## src/rtl/fft_frame_scheduler.sv

```systemverilog
// rtl/fft_frame_scheduler.sv - gates ADC samples into FFT frames and reports the strongest non-DC bin
// The core is held in reset (fft_reset_o) in IDLE and HOLD; all other states let it run.
module fft_frame_scheduler #(
  parameter int FFT_LENGTH   = 1024,
  parameter int IDX_W        = 10,
  parameter int SCAN_BINS    = 512,
  parameter int RESET_CYCLES = 20
) (
  input  logic                    clk,
  input  logic                    reset,
  input  logic                    enable,
  input  logic                    adc_valid_i,
  input  logic signed [15:0]      adc_data_i,
  output logic                    fft_reset_o,
  output logic                    fft_stream_active_o,
  output logic signed [15:0]      fft_real_o,
  input  logic                    fft_done_i,
  output logic [IDX_W-1:0]        fft_index_o,
  input  logic [15:0]             fft_mag_i,
  input  logic                    fft_mag_ready_i,
  output logic [IDX_W-1:0]        peak_bin_o,
  output logic [15:0]             peak_mag_o,
  output logic                    frame_valid_o,
  input  logic                    frame_ready_i,
  output logic                    busy_o,
  output logic [15:0]             dropped_o
);

  localparam int HOLD_W = (RESET_CYCLES > 1) ? $clog2(RESET_CYCLES + 1) : 1;

  typedef enum logic [2:0] {
    S_IDLE,
    S_HOLD,
    S_LOAD,
    S_WAIT_FFT,
    S_SCAN,
    S_REPORT
  } state_t;

  state_t            state;
  state_t            next_state;
  logic [HOLD_W-1:0] hold_cnt;
  logic [IDX_W-1:0]  sample_cnt;
  logic              load_take;

  assign load_take = (state == S_LOAD) && adc_valid_i;

  always_ff @(posedge clk) begin
    if (!reset) begin
      state <= S_IDLE;
    end else begin
      state <= next_state;
    end
  end

  always_comb begin
    next_state    = state;
    fft_reset_o   = 1'b0;
    frame_valid_o = 1'b0;
    busy_o        = 1'b1;
    case (state)
      S_IDLE: begin
        fft_reset_o = 1'b1;
        busy_o      = 1'b0;
        if (enable) next_state = S_HOLD;
      end
      S_HOLD: begin
        fft_reset_o = 1'b1;
        if (hold_cnt == HOLD_W'(RESET_CYCLES - 1)) next_state = S_LOAD;
      end
      S_LOAD: begin
        if (load_take && sample_cnt == IDX_W'(FFT_LENGTH - 1)) next_state = S_WAIT_FFT;
      end
      S_WAIT_FFT: begin
        if (fft_done_i) next_state = S_SCAN;
      end
      S_SCAN: begin
        if (fft_mag_ready_i && fft_index_o == IDX_W'(SCAN_BINS - 1)) next_state = S_REPORT;
      end
      S_REPORT: begin
        frame_valid_o = 1'b1;
        if (frame_ready_i) next_state = enable ? S_HOLD : S_IDLE;
      end
      default: next_state = S_IDLE;
    endcase
  end

  always_ff @(posedge clk) begin
    if (!reset) begin
      fft_stream_active_o <= 1'b0;
      fft_real_o          <= '0;
      fft_index_o         <= '0;
      peak_bin_o          <= '0;
      peak_mag_o          <= '0;
      dropped_o           <= '0;
      hold_cnt            <= '0;
      sample_cnt          <= '0;
    end else begin
      fft_stream_active_o <= load_take;
      if (load_take) begin
        fft_real_o <= adc_data_i;
        sample_cnt <= sample_cnt + IDX_W'(1);
      end
      // Anything arriving outside LOAD, including the handshake cycle, is lost.
      if (adc_valid_i && state != S_LOAD && dropped_o != 16'hFFFF) begin
        dropped_o <= dropped_o + 16'd1;
      end
      case (state)
        S_IDLE: hold_cnt <= '0;
        S_HOLD: begin
          hold_cnt   <= hold_cnt + HOLD_W'(1);
          sample_cnt <= '0;
        end
        S_WAIT_FFT: begin
          fft_index_o <= IDX_W'(1);
          peak_mag_o  <= '0;
          peak_bin_o  <= IDX_W'(1);
        end
        S_SCAN: begin
          if (fft_mag_ready_i) begin
            // Strict compare: on a tie the earlier (lower) bin is kept.
            if (fft_mag_i > peak_mag_o) begin
              peak_mag_o <= fft_mag_i;
              peak_bin_o <= fft_index_o;
            end
            fft_index_o <= fft_index_o + IDX_W'(1);
          end
        end
        S_REPORT: hold_cnt <= '0;
        default: ;
      endcase
    end
  end

endmodule

```

## config.mk

```make
export PLATFORM = asap7
export DESIGN_NAME = fft_frame_scheduler
export DESIGN_NICKNAME = d
export VERILOG_FILES = /design/src/rtl/fft_frame_scheduler.sv
export SDC_FILE = /design/constraint.sdc
export NUM_CORES = 1
export LEC_CHECK = 0
export BUFFER_PORTS_ARGS = -buffer_cell BUFx2_ASAP7_75t_R
export CELL_PAD_IN_SITES_DETAIL_PLACEMENT = 0
export CELL_PAD_IN_SITES_GLOBAL_PLACEMENT = 1
export CORE_MARGIN = 1
export CORE_UTILIZATION = 39
export CORNER = WC
export DETAILED_ROUTE_END_ITERATION = 16
export PLACE_DENSITY_LB_ADDON = 0.15
export SLEW_MARGIN = 20
export SYNTH_ARGS = -nofsm -noshare
export SYNTH_HDL_FRONTEND = slang
export SYNTH_SLANG_ARGS = --single-unit
```

## constraint.sdc

```tcl
# times in ps, capacitances in fF
create_clock -name clk -period 990 [get_ports clk]
set_input_delay 198 -clock clk [delete_from_list [all_inputs] [get_ports clk]]
set_output_delay 198 -clock clk [all_outputs]
set_load 1 [all_outputs]
```

==> results.sh, run 1 <==
export IMPL_status="finished clean"
export IMPL_n_antenna_cell=0
export IMPL_ys_seq_area_frac=0.3950
export IMPL_grt_use_m4=0.03050
export IMPL_cts_setup_buffers=0
export IMPL_yosys_area_top_type="DFFHQNx1"
export IMPL_synth_most_common_cell="DFFHQNx1"
export IMPL_routabilityCongestion=0.5452
export IMPL_maxCapViolCount=0
export IMPL_yosysWarnings=1
export IMPL_dieArea_sq_um=220.0
export IMPL_peakVddDrop_uv=990.8
export IMPL_hold_slack_ps=86.38
export IMPL_htreeDepth=3
export IMPL_num_vias=4580
export IMPL_yosysTopAreaCellShare=0.3950
export IMPL_path_clk_slew_ps=41
export IMPL_cts_tree="done"
export IMPL_gr_total_overflow=0
export IMPL_die_w_um=14.83
export IMPL_cts_buffers=9
export IMPL_worstPathRequired_ps=1066
export IMPL_synth_flop_cell="DFFHQNx1"
export IMPL_report_final_slew_viol_count=0
export IMPL_io_pins=111
export IMPL_wire_per_inst_um=1.857
export IMPL_skew_ps=8.431
export IMPL_synth_fp_nets=559
export IMPL_layout_min_cycle_time_ps=598.6
export IMPL_worst_pin_slew_ps=196.7
export IMPL_synthArstFlopShare=0
export IMPL_crit_path_start_kind="flip-flop"
export IMPL_area_delta_synth_final_pct=13.64
export IMPL_slew_headroom=0.3855
export IMPL_cp_arrival_ps=675
export IMPL_end_kind="flip-flop"
export IMPL_clock_sinks=87
export IMPL_worstPathMaxFanout=25
export IMPL_final_hold_viol_count=0
export IMPL_holdBufCountCts=0
export IMPL_grt_util_m3=0.1306
export IMPL_hold_class="flip-flop to flip-flop"
export IMPL_fmax_mhz=1670
export IMPL_grt_busiest_layer="M2"
export IMPL_post_cts_resize_count=0
export IMPL_rsz0062_at_grt="false"
export IMPL_grt_use_m2=0.1483
export IMPL_drtAntennaViolNets=0
export IMPL_setup_violations=0
export IMPL_finalCritPeriodShare=0.6047
export IMPL_drt_initial_drc_count=89
export IMPL_max_stage_delay_ps=133
export IMPL_slowest_stage="DFFHQNx1"
export IMPL_syn_area_per_cell_sq_um=0.1235
export IMPL_criticalPathCategory="flip-flop to flip-flop"
export IMPL_drive_gt1_frac=0.3797
export IMPL_crit_buf_inv=2
export IMPL_rows=47
export IMPL_grt_pass1_wl_um=2026
export IMPL_syn_area_sq_um=64.23
export IMPL_synth_area_top_cells="DFFHQNx1 40%, BUFx2 7.5%, INVx1 5.7%"
export IMPL_clk_insertion_delay_late_ps=98
export IMPL_power_density_mw_per_mm2=3159
export IMPL_initial_utilization=0.3955
export IMPL_dr_pass1_iters=3
export IMPL_place_hpwl_um=931.7
export IMPL_grt_pass1_vias=4394
export IMPL_dpl_cell_count=660
export IMPL_route_detailed_drc=0
export IMPL_layoutNonFillerInstCount=676
export IMPL_synth_cells=520
export IMPL_yosys_cell_types_count=30
export IMPL_grt_max_degree=40
export IMPL_routed_wl_um=1255
export IMPL_ctsRootBufferMaster="BUFx4"
export IMPL_io_buffer_count=110
export IMPL_fin_nets=616
export IMPL_ys_ff_latch=87
export IMPL_cp_top_family="simple AND/OR/NAND/NOR gates"
export IMPL_vias_per_cell=6.775
export IMPL_die_y_um=14.83
export IMPL_core_sq_um=162.4
export IMPL_tns_ps=0
export IMPL_track_usage=0.06975
export IMPL_synth_common_cells="87 x DFFHQNx1, 84 x INVx1, 66 x BUFx2"
export IMPL_clock_path_buffers=2
export IMPL_crit_chain="INVx1 -> OR4x1 -> BUFx2 -> OR3x1 -> NAND2x1 -> AND3x1"
export IMPL_p_leak_uw=0.9726
placed cells by master, fill, tap and decap left out, types with 10 or more instances in the layout:
cell      netlist  layout
OR3x1          22      22
OAI21x1        14      14
OA211x2        25      25
OA21x2         11      11
NAND2x1        34      34
BUFx2          66     111
AO21x1         10      10
NOR2x1         11      11
DFFHQNx1       87      87
AND3x1         23      23
AO32x1         26      26
XNOR2x2        21      21
OR4x1          15      15
AND2x2         25      25
INVx1          84      84
layout make-up:
type	count	area, sq um
Clock buffer	13	2.347
Clock inverter	3	0.2770
Sequential cell	87	25.37
Tap cell	94	2.741
Multi-Input combinational cell	282	30.22
Fill cell	853	89.42
Inverter	84	3.674
Timing Repair Buffer	113	8.354
per-stage QoR:
| step | setup slack (ps) | total power, uW | util | instance area [sq um] |
|---|---|---|---|---|
| 3_3_place_gp | 348.0 | 163.8 | 0.4316 | 70.10 |
| 3_5_place_dp | 344.0 | 164.8 | 0.4333 | 70.36 |
| 4_1_cts | 390.1 | 232.0 | 0.4494 | 72.99 |
| 6_report | 391.4 | 230.6 | 0.4494 | 72.99 |
| 5_1_grt | 360.1 | 239.2 | 0.4494 | 72.99 |
| 2_1_floorplan | 368.6 | 155.4 | - | 64.22 |
registers in the layout, indices dropped and copies added (netlist names):
signal	count
state	3
peak_bin_o	10
sample_cnt	10
fft_index_o	10
fft_real_o	16
peak_mag_o	16
dropped_o	16
hold_cnt	5
fft_stream_active_o	1
cells by family after synthesis:
logic type | after synthesis | share of synthesized area
buffers and inverters | 151 | 0.1344
AND/OR/NAND/NOR | 157 | 0.2306
XOR/XNOR | 24 | 0.05993
adder cells (fa/ha/maj) | 1 | 0.002043
flip-flops | 87 | 0.3950
AO/OA/AOI/OAI | 100 | 0.1780
routing by layer:
layer	up-vias	wire length (um)
M7	-	0
M6	0	0
M4	69	99
M3	222	584
M1	1839	-
M5	0	63
M2	2450	507
path summary, 6_finish.rpt:
kind / start / endpoint / slack [ps] / depth (start not counted)
hold reg to reg: fft_index_o[6] / fft_index_o[6] / 86 / 1
setup reg to reg: state[0] / sample_cnt[2] / 391 / 6
setup / recovery: state[0] / sample_cnt[2] / 391 / 6
hold / removal: fft_index_o[6] / fft_index_o[6] / 86 / 1
report_power, final:
part           switching [uW]  total [uW]  internal, uW
Clock                    30.2        69.6          39.4
Combinational            30.7        60.9          29.5
Sequential               7.42         100          92.4
Total                    68.4         231           161
No activity file was read; power rests on OpenSTA's default activity.
==> run 2: changes to the inputs <==
- clock period: 990 -> 620 ps (I/O delays scaled with it)
==> run 2 against run 1 <==
Against the previous run:
- clock skew down 0.65 ps
- highest routed layer unchanged
- critical path depth stayed put
- largest cell class unchanged
- worst setup slack got worse by 330 ps
- hold slack worse by 26 ps
- critical endpoint is now dropped_o[1]
- utilization down 0.22 points
==> results.sh, run 2 (synthesis gave the netlist of run 1 again) <==
export IMPL_status="finished clean"
export IMPL_rsz0062_at_grt="false"
export IMPL_cp_arrival_ps=632
export IMPL_crit_path_start_kind="flip-flop"
export IMPL_fill_cells=861
export IMPL_max_stage_delay_ps=114
export IMPL_drive_gt1_frac=0.3850
export IMPL_ctsRootBufferMaster="BUFx4"
export IMPL_dpl_cell_area_sq_um=70.74
export IMPL_initial_utilization=0.3955
export IMPL_clk_insertion_delay_late_ps=97
export IMPL_vias_per_cell=6.580
export IMPL_tns_ps=0
export IMPL_p_total_uw=343.9
export IMPL_worst_pin_slew_ps=162.2
export IMPL_cts_tree="done"
export IMPL_wl_m3_um=556
export IMPL_layout_min_cycle_time_ps=558.9
export IMPL_reg2reg_to="dropped_o[1]"
export IMPL_post_cts_resize_count=0
export IMPL_crit_chain="OR5x1 -> OR5x1 -> OR5x2 -> NAND2x2 -> OR3x1 -> AND3x1"
export IMPL_dr_pass1_iters=3
export IMPL_worstPathMaxFanout=9
export IMPL_slew_headroom=0.4931
export IMPL_final_cell_mix="115 x BUFx2, 87 x DFFHQNx1, 84 x INVx1"
export IMPL_peakVddDrop_uv=1168
export IMPL_htreeDepth=3
export IMPL_hold_class="input pin to flip-flop"
export IMPL_m2_length_um=517
export IMPL_holdPathStages=2
export IMPL_grt_use_m2=0.1478
export IMPL_slowest_stage="OR5x2"
export IMPL_grt_busiest_layer="M2"
export IMPL_reg2regPathDepth=6
export IMPL_report_final_slew_viol_count=0
export IMPL_end_kind="flip-flop"
export IMPL_dieArea_sq_um=220.0
export IMPL_drt_initial_drc_count=45
export IMPL_grt_util_m3=0.1260
export IMPL_clock_sinks=87
export IMPL_worstHoldStart="fft_mag_i[1]"
export IMPL_grt_pass1_vias=4353
export IMPL_io_pins=111
export IMPL_die_w_um=14.83
export IMPL_skew_ps=7.776
export IMPL_core_sq_um=162.4
export IMPL_top_regs="dropped_o x16, fft_real_o x16, peak_mag_o x16"
export IMPL_track_usage=0.06885
export IMPL_stdcell_area_sq_um=72.64
export IMPL_routabilityCongestion=0.5436
export IMPL_dpl_cell_count=665
export IMPL_regToRegStartpoint="dropped_o[3]"
export IMPL_rrSetupSlack_ps=61
export IMPL_wire_per_inst_um=1.818
export IMPL_io_buffer_count=110
export IMPL_drtAntennaViolNets=0
export IMPL_area_delta_synth_final_pct=13.10
export IMPL_routed_wl_um=1238
export IMPL_gr_total_overflow=0
export IMPL_layoutNonFillerInstCount=681
export IMPL_n_antenna_cell=0
export IMPL_power_density_mw_per_mm2=4734
export IMPL_hold_end="peak_mag_o[1]"
export IMPL_worstSetupStartpoint="dropped_o[3]"
export IMPL_grt_pass1_wl_um=2004
export IMPL_final_common_cell="BUFx2"
export IMPL_die_y_um=14.83
export IMPL_final_hold_viol_count=0
export IMPL_num_vias=4481
export IMPL_grt_use_m4=0.02838
export IMPL_worstPathRequired_ps=693
export IMPL_rows=47
export IMPL_place_hpwl_um=917
export IMPL_setup_violations=0
export IMPL_maxCapViolCount=0
export IMPL_cp_common_cell="OR5x1"
export IMPL_criticalPathCategory="flip-flop to flip-flop"
export IMPL_clock_path_buffers=2
export IMPL_finalCritPeriodShare=0.9015
export IMPL_holdBufCountCts=0
export IMPL_fmax_mhz=1789
export IMPL_path_clk_slew_ps=40
export IMPL_grt_max_degree=36
export IMPL_fin_nets=621
export IMPL_cts_setup_buffers=0
export IMPL_wl_m4_um=92
export IMPL_p_leak_uw=0.9610
export IMPL_cts_buffers=9
export IMPL_route_detailed_drc=0
==> run 2: cell type report <==
| class | instances | area [sq um] | share of cell area |
|---|---|---|---|
| Multi-Input combinational cell | 282 | 30.22 | 0.4161 |
| Sequential cell | 87 | 25.37 | 0.3493 |
| Timing Repair Buffer | 118 | 8.733 | 0.1202 |
| Inverter | 84 | 3.674 | 0.05058 |
| Tap cell | 94 | 2.741 | 0.03774 |
| Clock buffer | 13 | 1.648 | 0.02268 |
| Clock inverter | 3 | 0.2479 | 0.003412 |
==> run 2: where the power goes <==
group	switching, uW	total (uW)	leakage [uW]	internal, uW
Clock	45.0	85.5	0.0334	40.5
Combinational	53.4	103	0.707	48.4
Sequential	8.03	156	0.221	148
Total	106	344	0.961	236
==> run 2: worst max path at each step <==
stage,to,slack [ps]
final,dropped_o[1],61
after global routing,dropped_o[1],44
after CTS,dropped_o[1],61
after detailed placement,peak_bin_o[2],46
after global placement,peak_bin_o[8],50
after floorplan,peak_mag_o[3],73
==> run 2: through the flow <==
stage	setup slack (ps)	utilization	hold slack, ps
after CTS	60.95	0.4473	55.83
after floorplan	72.57	-	80.45
after global routing	44.26	0.4473	52.33
after detailed placement	45.78	0.4356	85.14
after global placement	50.04	0.4340	85.65
final	61.09	0.4473	60.74
==> run 2: worst max-delay path, delay by kind of cell (launching register included) <==
family | cells | cell delay [ps]
flops | 1 | 102
simple gates | 6 | 433
==> run 2: metal layers <==
layer	vias to the layer above	share of wire
M5	0	0.057
M7	-	0
M3	175	0.45
M4	69	0.074
M1	1849	-
M6	0	0
M2	2388	0.42
==> run 3: changes to the inputs <==
- ABC_CLOCK_PERIOD_IN_PS: not set -> 620
- MAX_ROUTING_LAYER: not set -> M5
- REMOVE_ABC_BUFFERS: not set -> 1
==> run 3 against run 2 <==
Against the previous run:
- global-route usage is 2.2 points higher
- worst setup slack worse by 4.5 ps
- die area did not move
- wire length fell by 0.89%
- power decreased by 3.3%
- combinational power about the same
- hold slack lost 0.30 ps
- critical path type unchanged
- via count fell by 0.78%
- register-to-register slack worse by 4 ps
==> results.sh, run 3 (synthesis gave the netlist of run 1 again) <==
export IMPL_dr_pass1_iters=4
export IMPL_end_kind="flip-flop"
export IMPL_peakVddDrop_uv=1233
export IMPL_post_route_util=0.4444
export IMPL_drtAntennaViolNets=0
export IMPL_grt_pass1_wl_um=2040
export IMPL_io_pins=111
export IMPL_grt_pass1_vias=4342
export IMPL_drt_initial_drc_count=107
export IMPL_clock_path_buffers=2
export IMPL_core_sq_um=162.4
export IMPL_ctsRootBufferMaster="BUFx4"
export IMPL_gr_total_overflow=0
export IMPL_cts_buffers=9
export IMPL_clock_sinks=87
export IMPL_maxCapViolCount=0
export IMPL_wl_m3_um=553
export IMPL_holdBufCountCts=0
export IMPL_route_detailed_drc=0
export IMPL_area_delta_synth_final_pct=12.37
export IMPL_skew_ps=6.759
export IMPL_tns_ps=0
export IMPL_htreeDepth=3
export IMPL_dieArea_sq_um=220.0
export IMPL_final_hold_viol_count=0
export IMPL_layout_min_cycle_time_ps=563.4
export IMPL_report_final_slew_viol_count=0
export IMPL_fin_nets=620
export IMPL_hold_class="input pin to flip-flop"
export IMPL_criticalPathCategory="flip-flop to flip-flop"
export IMPL_routed_wl_um=1227
export IMPL_die_y_um=14.83
export IMPL_stdcell_area_sq_um=72.17
export IMPL_initial_utilization=0.3955
export IMPL_dpl_cell_area_sq_um=70.61
export IMPL_post_cts_resize_count=0
export IMPL_worst_pin_slew_ps=179.5
export IMPL_cts_setup_buffers=0
export IMPL_wl_m4_um=99
export IMPL_cts_tree="done"
export IMPL_worstPathMaxFanout=9
export IMPL_slew_headroom=0.4390
export IMPL_crit_path_start_kind="flip-flop"
export IMPL_power_density_mw_per_mm2=4608
export IMPL_rows=47
export IMPL_fmax_mhz=1775
export IMPL_top_regs="dropped_o x16, fft_real_o x16, peak_mag_o x16"
export IMPL_drive_gt1_frac=0.3829
export IMPL_hold_slack_ps=60.43
export IMPL_vias_per_cell=6.548
export IMPL_finalCritPeriodShare=0.9087
export IMPL_num_vias=4446
export IMPL_cp_arrival_ps=636
export IMPL_p_leak_uw=0.9503
export IMPL_path_clk_slew_ps=39
export IMPL_clk_insertion_delay_late_ps=95
export IMPL_io_buffer_count=110
export IMPL_rsz0062_at_grt="false"
export IMPL_rrSetupSlack_ps=57
export IMPL_final_common_cell="BUFx2"
export IMPL_grt_max_degree=37
export IMPL_place_hpwl_um=898.9
export IMPL_die_w_um=14.83
export IMPL_m2_length_um=522
export IMPL_routabilityCongestion=0.5711
export IMPL_setup_violations=0
export IMPL_final_cell_mix="116 x BUFx2, 87 x DFFHQNx1, 84 x INVx1"
export IMPL_status="finished clean"
export IMPL_wire_per_inst_um=1.807
export IMPL_worstPathRequired_ps=693
export IMPL_track_usage=0.09054
export IMPL_n_antenna_cell=0
[run 3: final cells by class]
cell class                      count  area [sq um]
Fill cell                         855         90.24
Multi-Input combinational cell    282         30.22
Sequential cell                    87         25.37
Timing Repair Buffer              117         8.602
Inverter                           84         3.674
Tap cell                           94         2.741
Clock buffer                       13         1.385
Clock inverter                      2        0.1750
[run 3: worst paths after layout]
| kind | cells after the start | from | endpoint |
|---|---|---|---|
| hold reg to reg | 1 | fft_index_o[6] | fft_index_o[6] |
| hold / removal | 2 | fft_mag_i[6] | peak_mag_o[6] |
| setup reg to reg | 6 | dropped_o[3] | dropped_o[1] |
| setup / recovery | 6 | dropped_o[3] | dropped_o[1] |
[run 3: stage by stage]
step                      total power, uW  worst slack (ps)  instances
after floorplan                     237.1            -30.59        453
after global placement              262.4             47.26        662
after detailed placement            263.8             45.12        664
after CTS                           336.1             56.98        679
after global routing                345.8             40.24        679
final                               332.6             56.61        679
[run 3: worst max-delay path: stages, from the launching register on]
cell and delay [ps]:
DFFHQNx1 102, OR5x1 94, OR5x1 93, OR5x2 115
NAND2x2 51, OR3x1 45, AND3x1 39
[run 3: per-layer routing]
layer	global-route usage	part of all wire
M5	0.02697	0.042
M4	0.03050	0.081
M6	-	0
M7	-	0
M2	0.1584	0.43
M3	0.1268	0.45
[run 3: power by group]
part	total (uW)	switching [uW]	internal (uW)	leakage [uW]
Clock	74.8	42.9	31.8	0.0257
Combinational	101	52.5	48.1	0.704
Sequential	157	8.55	148	0.221
